### src/rtl/booth_pkg.sv
// Shared types and helpers for the sequential radix-2 Booth multiplier.
package booth_pkg;

    typedef enum logic [1:0] {
        IDLE = 2'd0,
        RUN  = 2'd1,
        DONE = 2'd2
    } state_t;

    // Bits needed to hold an iteration count from iter down to 0.
    function automatic int cnt_w(input int iter);
        return $clog2(iter + 1);
    endfunction

endpackage

### src/rtl/booth_addsub_shift.sv
// One radix-2 Booth step: conditional add/subtract of M into A, then an
// arithmetic right shift of {A,Q,q_m1} by one bit.
module booth_addsub_shift #(
    parameter int W = 16
) (
    input  logic [W:0]   a,
    input  logic [W-1:0] q,
    input  logic         q_m1,
    input  logic [W:0]   m,
    output logic [W:0]   a_next,
    output logic [W-1:0] q_next,
    output logic         q_m1_next
);

    logic [W:0] sum;

    always_comb begin
        sum = a;
        case ({q[0], q_m1})
            2'b01:   sum = a + m;
            2'b10:   sum = a - m;
            default: sum = a;
        endcase
    end

    assign a_next    = {sum[W], sum[W:1]};
    assign q_next    = {sum[0], q[W-1:1]};
    assign q_m1_next = q[0];

endmodule

### src/rtl/booth_mult_seq.sv
// Sequential radix-2 Booth multiplier with start/done handshake, one iteration per clock.
// Optional macro BOOTH_UNSIGNED_EN adds a signed_op port selecting signed or unsigned operands.
module booth_mult_seq
    import booth_pkg::*;
#(
    parameter int WIDTH = 16
) (
    input  logic                 clk,
    input  logic                 rst,
    input  logic                 start,
`ifdef BOOTH_UNSIGNED_EN
    input  logic                 signed_op,
`endif
    input  logic [WIDTH-1:0]     multiplicand,
    input  logic [WIDTH-1:0]     multiplier,
    output logic                 busy,
    output logic                 done,
    output logic [2*WIDTH-1:0]   product
);

`ifdef BOOTH_UNSIGNED_EN
    // One guard bit lets unsigned operands be treated as non-negative signed values.
    localparam int QW = WIDTH + 1;
`else
    localparam int QW = WIDTH;
`endif
    localparam int AW   = QW + 1;
    localparam int ITER = QW;
    localparam int CW   = cnt_w(ITER);
    localparam int PA   = 2 * WIDTH - QW;

    state_t               state_reg;
    logic [AW-1:0]        a_reg;
    logic [AW-1:0]        m_reg;
    logic [QW-1:0]        q_reg;
    logic                 q_m1_reg;
    logic [CW-1:0]        count_reg;
    logic                 busy_reg;
    logic                 done_reg;
    logic [2*WIDTH-1:0]   product_reg;

    logic                 ext_sign;
    logic [AW-1:0]        m_load;
    logic [QW-1:0]        q_load;
    logic [AW-1:0]        a_next;
    logic [QW-1:0]        q_next;
    logic                 q_m1_next;

`ifdef BOOTH_UNSIGNED_EN
    assign ext_sign = signed_op;
    assign q_load   = {ext_sign & multiplier[WIDTH-1], multiplier};
`else
    assign ext_sign = 1'b1;
    assign q_load   = multiplier;
`endif
    assign m_load = {{(AW - WIDTH){ext_sign & multiplicand[WIDTH-1]}}, multiplicand};

    booth_addsub_shift #(
        .W(QW)
    ) u_step (
        .a         (a_reg),
        .q         (q_reg),
        .q_m1      (q_m1_reg),
        .m         (m_reg),
        .a_next    (a_next),
        .q_next    (q_next),
        .q_m1_next (q_m1_next)
    );

    always_ff @(posedge clk or posedge rst) begin
        if (rst) begin
            state_reg   <= IDLE;
            a_reg       <= '0;
            m_reg       <= '0;
            q_reg       <= '0;
            q_m1_reg    <= 1'b0;
            count_reg   <= '0;
            busy_reg    <= 1'b0;
            done_reg    <= 1'b0;
            product_reg <= '0;
        end else begin
            done_reg <= 1'b0;
            case (state_reg)
                IDLE: begin
                    if (start) begin
                        m_reg     <= m_load;
                        q_reg     <= q_load;
                        a_reg     <= '0;
                        q_m1_reg  <= 1'b0;
                        count_reg <= CW'(ITER);
                        busy_reg  <= 1'b1;
                        state_reg <= RUN;
                    end
                end
                RUN: begin
                    a_reg    <= a_next;
                    q_reg    <= q_next;
                    q_m1_reg <= q_m1_next;
                    if (count_reg != '0) begin
                        count_reg <= count_reg - CW'(1);
                    end
                    // Capture the product from the final step so it is valid with done.
                    if (count_reg == CW'(1)) begin
                        product_reg <= {a_next[PA-1:0], q_next};
                        done_reg    <= 1'b1;
                        state_reg   <= DONE;
                    end
                end
                DONE: begin
                    busy_reg  <= 1'b0;
                    state_reg <= IDLE;
                end
                default: begin
                    busy_reg  <= 1'b0;
                    state_reg <= IDLE;
                end
            endcase
        end
    end

    assign busy    = busy_reg;
    assign done    = done_reg;
    assign product = product_reg;

endmodule

### config.mk
export PLATFORM = ihp-sg13g2
export DESIGN_NAME = booth_mult_seq
export DESIGN_NICKNAME = d
export VERILOG_FILES = /design/src/rtl/booth_pkg.sv /design/src/rtl/booth_addsub_shift.sv /design/src/rtl/booth_mult_seq.sv
export SDC_FILE = /design/constraint.sdc
export NUM_CORES = 1
export LEC_CHECK = 0
export BUFFER_PORTS_ARGS = -buffer_cell sg13g2_buf_2
export CORE_ASPECT_RATIO = 1.25
export CORE_MARGIN = 20
export CORE_UTILIZATION = 35
export DETAILED_ROUTE_END_ITERATION = 10
export SLEW_MARGIN = 20
export SYNTH_ARGS = -nofsm -noshare
export SYNTH_HDL_FRONTEND = slang
export SYNTH_HIERARCHICAL = 1
export SYNTH_SLANG_ARGS = --single-unit
### constraint.sdc
create_clock -name clk -period 2.7 [get_ports clk]
set_input_delay 0.135 -clock clk [delete_from_list [all_inputs] [get_ports clk]]
set_output_delay 0.135 -clock clk [all_outputs]
set_load 0.005 [all_outputs]
### ihp-sg13g2_excerpts/config.mk
# Some lines of ihp-sg13g2/config.mk
# The design's config.mk overrides what is set with ?=.
export DONT_USE_CELLS += \
sg13g2_lgcp_1 \
sg13g2_sighold \
sg13g2_slgcp_1 \
sg13g2_dfrbp_2
export IO_PLACER_V ?= Metal2
export IO_PLACER_H ?= Metal3
export CORE_MARGIN ?= 17.5
export PLACE_DENSITY ?= 0.65
export MIN_ROUTING_LAYER    ?= Metal2
export MAX_ROUTING_LAYER    ?= Metal5
### ihp-sg13g2_excerpts/tech.lef
# Some lines of ihp-sg13g2/lef/sg13g2_tech.lef
LAYER Metal2
  TYPE ROUTING ;
  DIRECTION VERTICAL ;
  PITCH 0.48 ;
  WIDTH 0.20 ;
END Metal2
LAYER Metal3
  TYPE ROUTING ;
  DIRECTION HORIZONTAL ;
  PITCH 0.42 ;
  WIDTH 0.20 ;
END Metal3
LAYER Metal4
  TYPE ROUTING ;
  DIRECTION VERTICAL ;
  PITCH 0.48 ;
  WIDTH 0.20 ;
END Metal4
LAYER Metal5
  TYPE ROUTING ;
  DIRECTION HORIZONTAL ;
  PITCH 0.42 ;
  WIDTH 0.20 ;
END Metal5
# Some lines of ihp-sg13g2/lef/sg13g2_stdcell.lef
SITE CoreSite
  CLASS CORE ;
  SIZE 0.48 BY 3.78 ;
END CoreSite
### ihp-sg13g2_excerpts/setRC.tcl
# Some lines of ihp-sg13g2/setRC.tcl
# kohm/um and pF/um, for estimates until the routed wires are extracted.
set_layer_rc -layer Metal2 -resistance 2.53519E-03 -capacitance 1.69121E-04
set_layer_rc -layer Metal3 -resistance 1.54329E-03 -capacitance 1.82832E-04
set_layer_rc -layer Metal4 -resistance 6.31424E-04 -capacitance 1.66454E-04
set_layer_rc -layer Metal5 -resistance 6.84051E-04 -capacitance 8.57431E-05
set_wire_rc -signal -resistance 2.07259E-03 -capacitance 1.73072E-04
set_wire_rc -clock -resistance 2.48603E-03 -capacitance 1.44812E-04
### ihp-sg13g2_excerpts/cells.lib
/* An excerpt, not the whole library; the values are those that the flow read. It holds, for a
   selection of cell families, the type with the most instances after synthesis. It also covers part
   of the worst setup path after synthesis. Some of that path's arcs have their delay table, in
   full. Where several tables fit an arc's edges, the slowest sets its delay; tables that set no
   delay on this path are left out. The other tables are samples, cut to their first index points.
   Everything else is left out. */
/* ihp-sg13g2/lib/sg13g2_stdcell_typ_1p20V_25C.lib */
library (sg13g2_stdcell_typ_1p20V_25C) {
  delay_model : table_lookup;
  capacitive_load_unit (1,pf);
  leakage_power_unit : "1pW";
  time_unit : "1ns";
  voltage_unit : "1V";
  nom_temperature : 25;
  nom_voltage : 1.2;
  operating_conditions (sg13g2_stdcell_typ_1p20V_25C) {
    process : 1;
    temperature : 25;
    voltage : 1.2;
  }
  lu_table_template (TIMING_DELAY_7x7ds1) {
    variable_1 : input_net_transition;
    variable_2 : total_output_net_capacitance;
  }
  power_lut_template (passive_POWER_7x1ds1) {
    variable_1 : input_transition_time;
  }
  cell (sg13g2_buf_16) {
    area : 45.36;
    pin (X) {
      direction : "output";
      function : "A";
      timing () {
        related_pin : "A";
        timing_sense : positive_unate;
        timing_type : combinational;
        cell_fall (TIMING_DELAY_7x7ds1) {
          index_1 ("0.0186, 0.0966, 0.174, 0.3294, 0.6408, 1.263, 2.5074");
          index_2 ("0.001, 0.3744, 0.624, 1.0368, 1.728, 2.88, 4.8");
          values ( \
            "0.0631229, 0.12956, 0.165312, 0.223308, 0.320019, 0.480939, 0.749005", \
            "0.100157, 0.167888, 0.203552, 0.261638, 0.358405, 0.519348, 0.78702", \
            "0.124746, 0.194519, 0.230303, 0.288416, 0.385101, 0.546034, 0.813954", \
            "0.160312, 0.234926, 0.270804, 0.328902, 0.425571, 0.586231, 0.854067", \
            "0.208986, 0.292811, 0.329244, 0.386726, 0.482565, 0.643289, 0.910704", \
            "0.26891, 0.367907, 0.406347, 0.464199, 0.560185, 0.719694, 0.985989", \
            "0.346639, 0.465055, 0.50836, 0.569306, 0.66554, 0.826143, 1.0922" \
          );
        }
      }
    }
    pin (A) {
      direction : "input";
      capacitance : 0.0170499;
    }
  }
  cell (sg13g2_dfrbpq_1) {
    area : 48.9888;
    cell_leakage_power : 510.516;
    pin (Q) {
      direction : "output";
      function : "IQ";
      timing () {
        related_pin : "CLK";
        timing_sense : non_unate;
        timing_type : rising_edge;
        cell_fall (TIMING_DELAY_7x7ds1) {
          index_1 ("0.0186, 0.0966, 0.174, 0.3294, 0.6408, 1.263, 2.5074");
          index_2 ("0.001, 0.0234, 0.039, 0.0648, 0.108, 0.18, 0.3");
          values ( \
            "0.154285, 0.209118, 0.243731, 0.300859, 0.396453, 0.555453, 0.820278", \
            "0.191894, 0.246853, 0.281603, 0.338701, 0.434144, 0.593605, 0.857955", \
            "0.217177, 0.272107, 0.306819, 0.363899, 0.459339, 0.618299, 0.883161", \
            "0.253708, 0.308658, 0.343414, 0.400468, 0.495945, 0.654813, 0.919667", \
            "0.304544, 0.359502, 0.394272, 0.451322, 0.546755, 0.705678, 0.97054", \
            "0.373717, 0.428682, 0.463415, 0.520528, 0.615938, 0.774976, 1.03977", \
            "0.460282, 0.51517, 0.549932, 0.607023, 0.702482, 0.861511, 1.12629" \
          );
        }
      }
    }
    pin (CLK) {
      direction : "input";
      capacitance : 0.00276968;
      internal_power () {
        rise_power (passive_POWER_7x1ds1) {
          index_1 ("0.0186, 0.0966, 0.174");
          values ( \
            "0.0110468, 0.0106605, 0.0106869" \
          );
        }
      }
    }
    pin (D) {
      direction : "input";
      capacitance : 0.00141962;
    }
    pin (RESET_B) {
      direction : "input";
      capacitance : 0.00508666;
    }
    ff (IQ,IQN) {
      clear : "RESET_B'";
      clocked_on : "CLK";
      next_state : "D";
    }
  }
  cell (sg13g2_mux2_1) {
    area : 18.144;
    cell_leakage_power : 246.339;
    pin (X) {
      direction : "output";
      function : "(!S*A0)+(S*A1)";
      timing () {
        related_pin : "S";
        timing_sense : positive_unate;
        timing_type : combinational;
        when : "(!A0 * A1)";
        cell_rise (TIMING_DELAY_7x7ds1) {
          index_1 ("0.0186, 0.0966, 0.174, 0.3294, 0.6408, 1.263, 2.5074");
          index_2 ("0.001, 0.0234, 0.039, 0.0648, 0.108, 0.18, 0.3");
          values ( \
            "0.0808728, 0.150152, 0.193838, 0.265669, 0.385407, 0.584785, 0.916762", \
            "0.113414, 0.183284, 0.227079, 0.298858, 0.418772, 0.617998, 0.949924", \
            "0.136715, 0.207691, 0.251577, 0.32345, 0.443238, 0.642549, 0.974643", \
            "0.171314, 0.244714, 0.288712, 0.360701, 0.480434, 0.679789, 1.01169", \
            "0.219989, 0.299167, 0.343024, 0.41516, 0.53493, 0.734569, 1.06642", \
            "0.282658, 0.373902, 0.418993, 0.490737, 0.610973, 0.810027, 1.14211", \
            "0.36298, 0.472968, 0.520724, 0.594256, 0.714521, 0.914576, 1.24661" \
          );
        }
      }
    }
    pin (A0) {
      direction : "input";
      capacitance : 0.00278055;
    }
    pin (A1) {
      direction : "input";
      capacitance : 0.00288461;
    }
    pin (S) {
      direction : "input";
      capacitance : 0.00505031;
    }
  }
  cell (sg13g2_nand2_1) {
    area : 7.2576;
    cell_leakage_power : 81.2456;
    pin (Y) {
      direction : "output";
      function : "!(A*B)";
    }
    pin (A) {
      direction : "input";
      capacitance : 0.00288593;
    }
    pin (B) {
      direction : "input";
      capacitance : 0.00297812;
    }
  }
  cell (sg13g2_xnor2_1) {
    area : 14.5152;
    cell_leakage_power : 194.767;
    pin (Y) {
      direction : "output";
      function : "!(A^B)";
    }
    pin (A) {
      direction : "input";
      capacitance : 0.00562179;
    }
    pin (B) {
      direction : "input";
      capacitance : 0.00508831;
    }
  }
}
* Cells and area after synthesis, for the excerpt's cell types *
cells by type
  cell              number  total area (um^2)
  dfrbpq_1          91      4458.0
  mux2_1            86      1560.4
  nand2_1           45      326.6
  xnor2_1           31      450.0
  buf_16            1       45.4
  other types (29)  307     3053.4
  total             561     9893.7

* Worst setup path after synthesis, arc by arc *
OpenSTA, ideal clock, no wires.

start of the path
  kind = flip-flop to flip-flop
  clock arrival at the launching flip-flop = 0.0000 ns

arc by arc
  cell      timing arc  transitions  input slew (ns)  fanout  load (pF)  arc delay (ns)
  dfrbpq_1  CLK->Q      rise->fall   0.0000           2       0.0195     0.1906
  buf_16    A->X        fall->fall   0.0675           10      0.0317     0.0919
  nor4_2    B->Y        fall->rise   0.0236           3       0.0148     0.1905
  buf_8     A->X        rise->rise   0.1862           10      0.0296     0.1328
  nand4_1   B->Y        rise->fall   0.0358           4       0.0142     0.1825
  nor4_2    D->Y        fall->rise   0.1957           4       0.0114     0.1743
  a21oi_1   A2->Y       rise->fall   0.1749           1       0.0051     0.1128
  xnor2_1   B->Y        fall->fall   0.0675           4       0.0101     0.1298
  and2_1    B->X        fall->fall   0.0935           3       0.0079     0.1137
  or2_1     B->X        fall->fall   0.0370           2       0.0058     0.1075
  nand3_1   C->Y        fall->rise   0.0364           1       0.0031     0.0448
  nand4_1   C->Y        rise->fall   0.0510           1       0.0027     0.1038
  nor4_1    D->Y        fall->rise   0.0733           1       0.0022     0.1033
  nand2b_2  A_N->Y      rise->rise   0.1062           3       0.0114     0.1263
  mux2_1    S->X        rise->rise   0.0435           1       0.0031     0.0978
  nand4_1   D->Y        rise->fall   0.0328           3       0.0075     0.1396
  buf_1     A->X        fall->fall   0.1215           1       0.0025     0.0958
  and2_1    A->X        fall->fall   0.0225           1       0.0026     0.0620
  a21o_1    B1->X       fall->fall   0.0216           1       0.0014     0.0926

at the end point
  data arrival time = 2.2923 ns
  data required time = 2.5810 ns
  slack = 0.2886 ns

==> impl_results.md <==
- Core Region: 0.0277 sq mm
- R2R depth: 16
- Post-Synthesis Cells: 561
- Grt total ovfl: 0
- Number of global-route vias before repair: 4356
- Post-synth top flop: dfrbpq_1
- CP max-delay cell: or4_1
- Hold Crit Depth: 2
- Reg2reg start: m_reg[1]$_DFFE_PP0P_
- RR Endpoint: a_reg[9]$_DFFE_PP0P_
- Final Hold Slack: 27.7 ps
- Failing checks: fanout limit
- Area contributors post-synth: dfrbpq_1 (45%), mux2_1 (16%), xnor2_1 (4.5%)
- Critical path class: register to register
- CTS tree: done
- Max FFs per register: 32
- Hold Vio Cnt, Final: 0
- Worst-Margin Slew: 358 ps
- DRT Wirelength: 18100 um
- Metal2 Resource Use GR: 14.3%
- Mean post-synth cell area: 17.6 sq um
- # nets final: 704
- Cell with the most instances after synthesis: dfrbpq_1
- Setup Viol. Count Final: 0
- Run status: finished with violations
- Sequential fraction of the synthesis area: 45.1%
- CTS hold repair buffers: 0
- Clock latency on the worst-skew pair: 300 ps
- Starting Density: 35.7%
- Die Wd: 190 um
- Final HPWL DP: 14100 um
- CP Capture Type: register
- HP Start: multiplicand[4]
- Global-route wire length before repair: 28400 um
- I/O pin total: 69
- # rows: 49
- Overall routing resource usage: 5.71%
- H-Tree Depth: 4
- TritonCTS buffer count: 17
- Syn_nets: 596
- Drt pass-1 iters: 4
- Final ANT Viol Nets: 0
- Relative slew slack: 85.7%
- Tapcells: 0
- Cell breakdown of the critical path: buf_1, or4_1, nor4_1, nor4_2, and3_1, nor4_2, buf_1, a21oi_1, nor2_1, mux2_1, a221oi_1, xor2_1, nand2_1, xnor2_1, and2_1, a21o_1
- Final period utilization: 96.0%
- Synth top area share: 45.1%
- Share of layout cells above drive strength 1: 15.3%
- Pins over their fanout limit: 1
- Metal3 Use GR: 8.90%
- Initial antenna violation count: 0
- Iter 0 DRT Violations: 252
- Antenna fix cells: 0
- Hold WC Path Type: input port to register
- Area Growth Syn to Fin: 14.5%
- Synth area leader: dfrbpq_1
- Die area: 0.0434 sq mm
- Critical-path maximum fanout: 8
- Crit start category: register
- Clock Sinks: 91
- Max_cap viols: 0
- RePlAce Congestion: 0.544
- Worst clock skew: 7.87 ps
- Final cell count without fillers: 672
- Port Buffers: 68
- Reg clk slew, reported paths: 30 ps
- Syn. warnings: 4
- Worst reg2reg setup slack: 110 ps
- Clk buf depth: 2
- Die Ht: 228 um
- Largest net degree at the start of global routing: 17
- Total number of vias: 4281
- CP Data Required Time: 2880 ps
- Synth Register Bits: 91
- Global Route Metal4 Usage: 0.238%
- Vias per cell: 6.37
- Post-route minimum period: 2590 ps
- CP max stage delay: 270 ps
- Post-synthesis cell type count: 34
- Hold-critical path endpoint: m_reg[4]$_DFFE_PP0P_
- Max Transition Viols Final: 0
- DR WL/cell: 26.9 um
- Synth cell count leaders: dfrbpq_1 (91), mux2_1 (86), nand2_1 (45)
- Top Usage Layer GRT: Metal2
- CP arrival: 2780 ps
- Clk root buf: buf_8
- Mapped cell area: 0.00989 sq mm
- Placed Cells: 639
- Drt drc: 0
- Peak Freq: 386 MHz
[how the worst max path moves through the flow]
| stage | end | slack [ps] | startpoint |
|---|---|---|---|
| 2_1_floorplan | a_reg[16]$_DFFE_PP0P_ | 290 | m_reg[0]$_DFFE_PP0P_ |
| 3_3_place_gp | a_reg[15]$_DFFE_PP0P_ | 170 | m_reg[4]$_DFFE_PP0P_ |
| 3_5_place_dp | a_reg[15]$_DFFE_PP0P_ | 90 | q_reg[0]$_DFFE_PP0P_ |
| 4_1_cts | a_reg[15]$_DFFE_PP0P_ | 70 | m_reg[4]$_DFFE_PP0P_ |
| 5_1_grt | a_reg[9]$_DFFE_PP0P_ | -30 | m_reg[1]$_DFFE_PP0P_ |
| 6_report | a_reg[9]$_DFFE_PP0P_ | 110 | m_reg[1]$_DFFE_PP0P_ |
[cell usage in the layout, fill, tap and decap left out, types with 25 or more instances in the layout]
master and instances:
a21o_1 26, a21oi_1 27, and2_1 25, buf_1 61, buf_2 72, dfrbpq_1 91, inv_1 27, mux2_1 86
nand2_1 45, nor2_1 25, xnor2_1 31
[metal layers]
layer | up-vias | share of wire (%) | wire length, um
Metal5 | - | 0 | 0
Metal4 | 0 | 3.7 | 668
Metal3 | 105 | 44 | 7980
Metal2 | 1952 | 52 | 9460
Metal1 | 2224 | - | -
[kinds of logic after synthesis]
| group | Yosys count | share of synthesized area, % |
|---|---|---|
| mux | 86 | 15.8 |
| compound gates | 87 | 9.22 |
| xor+xnor | 41 | 6.02 |
| flops | 91 | 45.1 |
| simple gates | 190 | 17.9 |
| buf+inv | 66 | 6.07 |
[layout make-up]
cell class | instances | area [sq um]
multi-input combinational | 404 | 4880
inverter | 22 | 120
fill | 1670 | 16400
timing repair buffer | 133 | 1100
clock buffer | 17 | 749
sequential | 91 | 4460
clock inverter | 5 | 27.2
[critical path, delay by kind of cell, from the launching register on]
kind | cells | cell delay (ps)
AOI/OAI and AO/OA | 3 | 330
xor gates and xnor gates | 2 | 260
buffers and inverters | 2 | 260
DFF | 1 | 180
muxes | 1 | 210
and+or+nand+nor | 8 | 1240
[what timing repair did]
item / 4_1_cts / 5_1_grt
endpoints found under the setup margin: 0 / 7
gates resized for setup: 0 / 9
setup buffers: 0 / 11
[stage by stage]
step	util, %	setup TNS, ps	area [sq um]	setup slack [ps]
6_report	40.8	0	11300	107
5_1_grt	40.8	-32.3	11300	-32.3
4_1_cts	40.4	0	11200	69.6
3_5_place_dp	37.6	0	10400	90.5
3_3_place_gp	37.6	0	10400	169
2_1_floorplan	-	0	9890	289
Power is left out: the tool's default activity adds up to more than one toggle a clock period on the data nets, which glitch-free logic cannot reach.
